--- config.mk ---
export PLATFORM = ihp-sg13g2
export DESIGN_NAME = mult_div_flat
export DESIGN_NICKNAME = d
export VERILOG_FILES = /design/src/rtl/mult_div_if.sv /design/src/rtl/mult_div.sv /design/src/flat_wrapper.sv
export SDC_FILE = /design/constraint.sdc
export NUM_CORES = 2
export LEC_CHECK = 0
export ABC_AREA = 1
export ABC_CLOCK_PERIOD_IN_PS = 12700
export BUFFER_PORTS_ARGS = -buffer_cell sg13g2_buf_2
export CAP_MARGIN = 15
export CORE_UTILIZATION = 45
export CTS_BUF_LIST = sg13g2_buf_4
export DETAILED_ROUTE_END_ITERATION = 10
export PLACE_DENSITY = 0.7
export SLEW_MARGIN = 20
export SYNTH_ARGS = -nofsm -noshare
export SYNTH_HDL_FRONTEND = slang
export SYNTH_SLANG_ARGS = --single-unit
--- constraint.sdc ---
create_clock -name clk -period 12.7 [get_ports clk]
set_input_delay 1.905 -clock clk [delete_from_list [all_inputs] [get_ports clk]]
set_output_delay 1.905 -clock clk [all_outputs]
set_load 0.01 [all_outputs]
--- src/rtl/mult_div_if.sv ---
// Funct encodings and the EX-stage HI/LO multiply/divide bus.
// The decode package is shared by the unit and anything that drives it.
package mult_div_pkg;
  localparam logic [5:0] FUNCT_MULT   = 6'h18;
  localparam logic [5:0] FUNCT_MULTU  = 6'h19;
  localparam logic [5:0] FUNCT_DIV    = 6'h1a;
  localparam logic [5:0] FUNCT_DIVU   = 6'h1b;
  // SPECIAL2 codes remapped by ID into otherwise unused SPECIAL slots
  localparam logic [5:0] FUNCT2_MADD  = 6'h1c;
  localparam logic [5:0] FUNCT2_MADDU = 6'h1d;
  localparam logic [5:0] FUNCT2_MSUB  = 6'h1e;
  localparam logic [5:0] FUNCT2_MSUBU = 6'h1f;

  typedef enum logic [1:0] {ACC_NONE, ACC_ADD, ACC_SUB} acc_mode_t;
endpackage

interface mult_div_if;
  logic        flush;
  logic        start;
  logic [5:0]  funct;
  logic [31:0] operand_a;
  logic [31:0] operand_b;
  logic [31:0] hi_in;
  logic [31:0] lo_in;
  logic        stall_req;
  logic        busy;
  logic        done;
  logic [31:0] result_hi;
  logic [31:0] result_lo;

  modport master (
    output flush, start, funct, operand_a, operand_b, hi_in, lo_in,
    input  stall_req, busy, done, result_hi, result_lo
  );

  modport slave (
    input  flush, start, funct, operand_a, operand_b, hi_in, lo_in,
    output stall_req, busy, done, result_hi, result_lo
  );
endinterface

--- src/rtl/mult_div.sv ---
// Iterative HI/LO multiply / multiply-accumulate / restoring divide unit.
// Stalls the pipeline while working and pulses done with {HI,LO} results.
module mult_div
  import mult_div_pkg::*;
(
  input  logic        clk,
  input  logic        rst_n,
  mult_div_if.slave   bus
);

  typedef enum logic [2:0] {IDLE, MUL, ACC, DIV, DONE} state_t;

  state_t      state, state_nxt;

  logic        dec_mul;
  logic        dec_div;
  logic        dec_signed;
  acc_mode_t   dec_acc;
  logic        accept;
  logic        div_zero;

  logic        op_signed;
  acc_mode_t   acc_mode;
  logic        neg_q;
  logic        neg_r;
  logic [31:0] a_q;        // multiplicand, or quotient/dividend shift register
  logic [31:0] b_q;        // multiplier, or divisor magnitude
  logic [31:0] rem;
  logic [4:0]  cnt;
  logic [63:0] product;
  logic [31:0] result_hi;
  logic [31:0] result_lo;

  logic [63:0] a_ext;
  logic [63:0] b_ext;
  logic [63:0] product_nxt;
  logic [33:0] trial;
  logic        ge;
  logic [31:0] rem_nxt;
  logic [31:0] quo_nxt;

  // NOTE: every signal assigned in an always_comb gets a default first so no
  // path leaves it unassigned, which would otherwise infer a latch.
  always_comb begin
    dec_mul    = 1'b0;
    dec_div    = 1'b0;
    dec_signed = 1'b0;
    dec_acc    = ACC_NONE;
    unique case (bus.funct)
      FUNCT_MULT:   begin dec_mul = 1'b1; dec_signed = 1'b1; end
      FUNCT_MULTU:  dec_mul = 1'b1;
      FUNCT2_MADD:  begin dec_mul = 1'b1; dec_signed = 1'b1; dec_acc = ACC_ADD; end
      FUNCT2_MADDU: begin dec_mul = 1'b1; dec_acc = ACC_ADD; end
      FUNCT2_MSUB:  begin dec_mul = 1'b1; dec_signed = 1'b1; dec_acc = ACC_SUB; end
      FUNCT2_MSUBU: begin dec_mul = 1'b1; dec_acc = ACC_SUB; end
      FUNCT_DIV:    begin dec_div = 1'b1; dec_signed = 1'b1; end
      FUNCT_DIVU:   dec_div = 1'b1;
      default: ;
    endcase
  end

  assign accept   = (state == IDLE) && bus.start && (dec_mul || dec_div) && !bus.flush;
  assign div_zero = (bus.operand_b == 32'd0);

  always_comb begin
    state_nxt = state;
    if (bus.flush) begin
      state_nxt = IDLE;
    end else begin
      unique case (state)
        IDLE: if (accept) state_nxt = dec_mul ? MUL : (div_zero ? DONE : DIV);
        MUL:  state_nxt = ACC;
        ACC:  state_nxt = DONE;
        DIV:  if (cnt == 5'd31) state_nxt = DONE;
        DONE: state_nxt = IDLE;
        default: state_nxt = IDLE;
      endcase
    end
  end

  // NOTE: sequential state uses non-blocking assignments so every register
  // samples the pre-edge values regardless of statement order.
  always_ff @(posedge clk or negedge rst_n) begin
    if (!rst_n) state <= IDLE;
    else        state <= state_nxt;
  end

  // Low 64 bits of a product are the same for signed and unsigned operands
  // once both are extended to 64 bits, so one multiplier serves both.
  assign a_ext       = {{32{op_signed & a_q[31]}}, a_q};
  assign b_ext       = {{32{op_signed & b_q[31]}}, b_q};
  assign product_nxt = a_ext * b_ext;

  // One restoring step: shift the next dividend bit into the partial
  // remainder and subtract the divisor if it fits.
  assign trial   = {1'b0, rem, a_q[31]} - {2'b00, b_q};
  assign ge      = ~trial[33];
  assign rem_nxt = ge ? trial[31:0] : {rem[30:0], a_q[31]};
  assign quo_nxt = {a_q[30:0], ge};

  // NOTE: the datapath registers are reset too; results must read as zero
  // after reset and the op kind must not leak from an abandoned operation.
  always_ff @(posedge clk or negedge rst_n) begin
    if (!rst_n) begin
      op_signed <= 1'b0;
      acc_mode  <= ACC_NONE;
      neg_q     <= 1'b0;
      neg_r     <= 1'b0;
      a_q       <= '0;
      b_q       <= '0;
      rem       <= '0;
      cnt       <= '0;
      product   <= '0;
      result_hi <= '0;
      result_lo <= '0;
    end else if (!bus.flush) begin
      unique case (state)
        IDLE: begin
          if (accept) begin
            op_signed <= dec_signed;
            acc_mode  <= dec_acc;
            cnt       <= '0;
            rem       <= '0;
            if (dec_mul) begin
              a_q <= bus.operand_a;
              b_q <= bus.operand_b;
            end else begin
              a_q   <= (dec_signed && bus.operand_a[31]) ? -bus.operand_a : bus.operand_a;
              b_q   <= (dec_signed && bus.operand_b[31]) ? -bus.operand_b : bus.operand_b;
              neg_q <= dec_signed && (bus.operand_a[31] ^ bus.operand_b[31]);
              neg_r <= dec_signed && bus.operand_a[31];
              if (div_zero) begin
                result_hi <= bus.operand_a;
                result_lo <= 32'hffff_ffff;
              end
            end
          end
        end
        MUL: product <= product_nxt;
        ACC: begin
          unique case (acc_mode)
            ACC_ADD: {result_hi, result_lo} <= product + {bus.hi_in, bus.lo_in};
            ACC_SUB: {result_hi, result_lo} <= {bus.hi_in, bus.lo_in} - product;
            default: {result_hi, result_lo} <= product;
          endcase
        end
        DIV: begin
          a_q <= quo_nxt;
          rem <= rem_nxt;
          cnt <= cnt + 5'd1;
          if (cnt == 5'd31) begin
            result_lo <= neg_q ? -quo_nxt : quo_nxt;
            result_hi <= neg_r ? -rem_nxt : rem_nxt;
          end
        end
        default: ;
      endcase
    end
  end

  assign bus.stall_req = accept || (state == MUL) || (state == ACC) || (state == DIV);
  assign bus.busy      = (state != IDLE);
  assign bus.done      = (state == DONE);
  assign bus.result_hi = result_hi;
  assign bus.result_lo = result_lo;

endmodule

--- src/flat_wrapper.sv ---
// flat-port wrapper written by rule: the top's interface ports become plain ports
module mult_div_flat import mult_div_pkg::*;
  (clk, rst_n, bus_flush, bus_start, bus_funct, bus_operand_a, bus_operand_b, bus_hi_in, bus_lo_in, bus_stall_req, bus_busy, bus_done, bus_result_hi, bus_result_lo);
  mult_div_if bus_i ();
  input  logic clk;
  input  logic rst_n;
  input wire logic [$bits(bus_i.flush)-1:0] bus_flush;
  input wire logic [$bits(bus_i.start)-1:0] bus_start;
  input wire logic [$bits(bus_i.funct)-1:0] bus_funct;
  input wire logic [$bits(bus_i.operand_a)-1:0] bus_operand_a;
  input wire logic [$bits(bus_i.operand_b)-1:0] bus_operand_b;
  input wire logic [$bits(bus_i.hi_in)-1:0] bus_hi_in;
  input wire logic [$bits(bus_i.lo_in)-1:0] bus_lo_in;
  output wire logic [$bits(bus_i.stall_req)-1:0] bus_stall_req;
  output wire logic [$bits(bus_i.busy)-1:0] bus_busy;
  output wire logic [$bits(bus_i.done)-1:0] bus_done;
  output wire logic [$bits(bus_i.result_hi)-1:0] bus_result_hi;
  output wire logic [$bits(bus_i.result_lo)-1:0] bus_result_lo;
  assign bus_i.flush = bus_flush;
  assign bus_i.start = bus_start;
  assign bus_i.funct = bus_funct;
  assign bus_i.operand_a = bus_operand_a;
  assign bus_i.operand_b = bus_operand_b;
  assign bus_i.hi_in = bus_hi_in;
  assign bus_i.lo_in = bus_lo_in;
  assign bus_stall_req = bus_i.stall_req;
  assign bus_busy = bus_i.busy;
  assign bus_done = bus_i.done;
  assign bus_result_hi = bus_i.result_hi;
  assign bus_result_lo = bus_i.result_lo;
  mult_div u_core (.clk(clk), .rst_n(rst_n), .bus(bus_i));
endmodule
==> metrics.yaml <==
status: "finished, final reports clean"
final_common_cell: "nand2_1"
insertion_delay_ns: 0.52
critPathSlowestCell: "nand3_1"
antennaDiodeCount: 0
critPathMaxStageDelay_ns: 0.47
final_util: 0.447
yosysSeqAreaShare: 0.0976
drtIter0Drc: 4847
grt_pass1_wl_um: 454000
timing_worst_setup_path_type: "in -> reg"
start_util: 0.454
metal2_usage: 0.290
rows: 135
period_minus_slack_ns: 7.39
dpl.hpwl_um: 264000
vias: 70542
syn_to_final_growth_pct: -1.65
ios: 205
numClockSinks: 237
viasPerCell: 6.18
tapCellCount: 0
drc: 0
path_clk_slew_ns: 0.05
synth-seq-cells: 237
max_cap_violations: 0
hold_class: "reg -> reg"
ys_types: 38
fmax_ghz: 0.135
grt_antenna_before_repair: 0
cts_inserted_buffers: 56
syn_nets: 11383
period_share: 0.582
dieHeight_um: 549
tns_ns: 0
critPathTopFamily: "simple AND/OR/NAND/NOR gates"
cts-resized-gates: 0
cp_max_fo: 8
setup_viol: 0
final_max_slew_viol_count: 0
grt_use_metal4: 0.0119
grt_usage: 0.125
synth_cells: 11245
worst_path_most_repeated_cell: "inv_1"
wl_per_cell_um: 26.6
metal3_usage: 0.206
io_buffers: 204
cts_setup_buffers: 0
die-area_mm2: 0.302
clock_skew_ns: 0.0776
cp_num_buf_inv: 13
syn_avg_cell_area_um2: 10.6
synth.top_cell.area_share: 0.157
htreeDepth: 3
hold_viol_final: 0
grt_overflow_total: 0
grt_max_degree: 9
gp_congestion: 0.566
ant_nets: 0
cts_tree: "done"
rsz0062_at_grt: "false"
final_cell_mix: "nand2_1 (2,036), xor2_1 (1,284), inv_1 (1,142)"
die_w_um: 549
synth.cell_area_mm2: 0.119
cp-end-kind: "register"
cts-root-buf: "buf_4"
grt.busiest_layer: "Metal2"
yosys_warnings: 1
yosys.area.top_type: "xor2_1"
relSlewSlack: 0.653
grt_pass1_vias: 65987
worst_ep_required_time_ns: 13.04
ctsLongestPathBuffers: 3
arrival_ns: 7.72
drive_gt1_frac: 0.0536
first_pass_iters: 5
core_area_mm2: 0.262
routed_wl_um: 304000
synth_area_leaders: "xor2_1 (16%), nand2_1 (12%), xnor2_1 (12%)"
worst_pin_slew_ns: 0.871
drv_fanout: 0
start_kind: "primary input"
nNetsFinal: 11522
hold_buffers: 0
==> metrics by stage <==
step,cell area [um2],hold WS [ns],cells,setup WS [ns]
2_1_floorplan,119000,0.261,11245,6.80
4_1_cts,117000,0.294,11409,5.31
3_5_place_dp,116000,0.281,11326,4.81
6_report,117000,0.296,11409,5.31
3_3_place_gp,116000,0.271,11326,4.87
5_1_grt,117000,0.316,11409,4.64
==> worst reg2reg max path: cells and delay by family, from the launching register on <==
family	cells	stage delay, ns
xor gates and xnor gates	14	2.56
AOI/OAI and AO/OA	1	0.16
DFF	1	0.29
and+or+nand+nor	31	2.70
buffers and inverters	5	0.65
==> worst paths after layout <==
kind | to | slack [ns] | startpoint | cells past startpoint
min | u_core.cnt[4]$_DFFE_PN0P_ | 0.30 | u_core.cnt[4]$_DFFE_PN0P_ | 2
max | u_core.bus.result_hi[14]$_DFFE_PN0P_ | 5.31 | bus_operand_b[1] | 39
min in group asynchronous | u_core.product[23]$_DFFE_PN0P_ | 1.69 | rst_n | 1
min reg2reg | u_core.cnt[4]$_DFFE_PN0P_ | 0.30 | u_core.cnt[4]$_DFFE_PN0P_ | 2
max in group asynchronous | u_core.op_signed$_DFFE_PN0P_ | 9.72 | rst_n | 6
max reg2reg | u_core.product[62]$_DFFE_PN0P_ | 6.17 | u_core.b_q[31]$_DFFE_PN0P_ | 51
==> flip-flops by register name, indices dropped and copies added (netlist names) <==
signal                flops
u_core.product           64
u_core.a_q               32
u_core.b_q               32
u_core.bus.result_hi     32
u_core.bus.result_lo     32
u_core.rem               32
u_core.cnt                5
u_core.state              3
u_core.acc_mode           2
u_core.neg_q              1
u_core.neg_r              1
u_core.op_signed          1
==> synthesized netlist by cell type <==
cell type	count
a21o_1	281
a21o_2	1
a21oi_1	964
a21oi_2	16
a221oi_1	41
a22oi_1	137
and2_1	354
and3_1	1
buf_1	330
buf_16	50
buf_2	147
buf_4	80
buf_8	72
dfrbpq_1	237
inv_1	1126
inv_2	42
inv_4	16
mux2_1	8
nand2_1	2036
nand2_2	207
nand2b_1	349
nand2b_2	23
nand3_1	351
nand3b_1	19
nand4_1	43
nor2_1	1127
nor2_2	27
nor2b_1	218
nor2b_2	3
nor3_1	86
nor3_2	4
nor4_1	16
o21ai_1	568
or2_1	10
or2_2	1
or3_1	1
xnor2_1	969
xor2_1	1284
==> logic make-up (layout without fill, tap and decap cells) <==
family / after synthesis / in the layout / share of synthesized area
flops: 237 / 237 / 0.0976
mux: 8 / 8 / 0.00122
buf+inv: 1863 / 2027 / 0.130
simple gates: 4876 / 4876 / 0.330
xor+xnor: 2253 / 2253 / 0.275
compound gates: 2008 / 2008 / 0.166
==> metal layers <==
layer / share of wire / routed length (um)
Metal2: 0.47 / 143000
Metal3: 0.45 / 136000
Metal4: 0.079 / 24100
Metal5: 0.0028 / 844
==> cell type report <==
type,instances,area [um2]
fillers,17181,145000
flip-flops and latches,237,11600
clock buffers,57,827
clock inverters,26,178
inverters,1184,6610
multi-input cells,9145,91900
repair buffers,760,5890
Power is not shown: default switching activity piles up to over one toggle a cycle in this logic, so the estimate is an artifact.
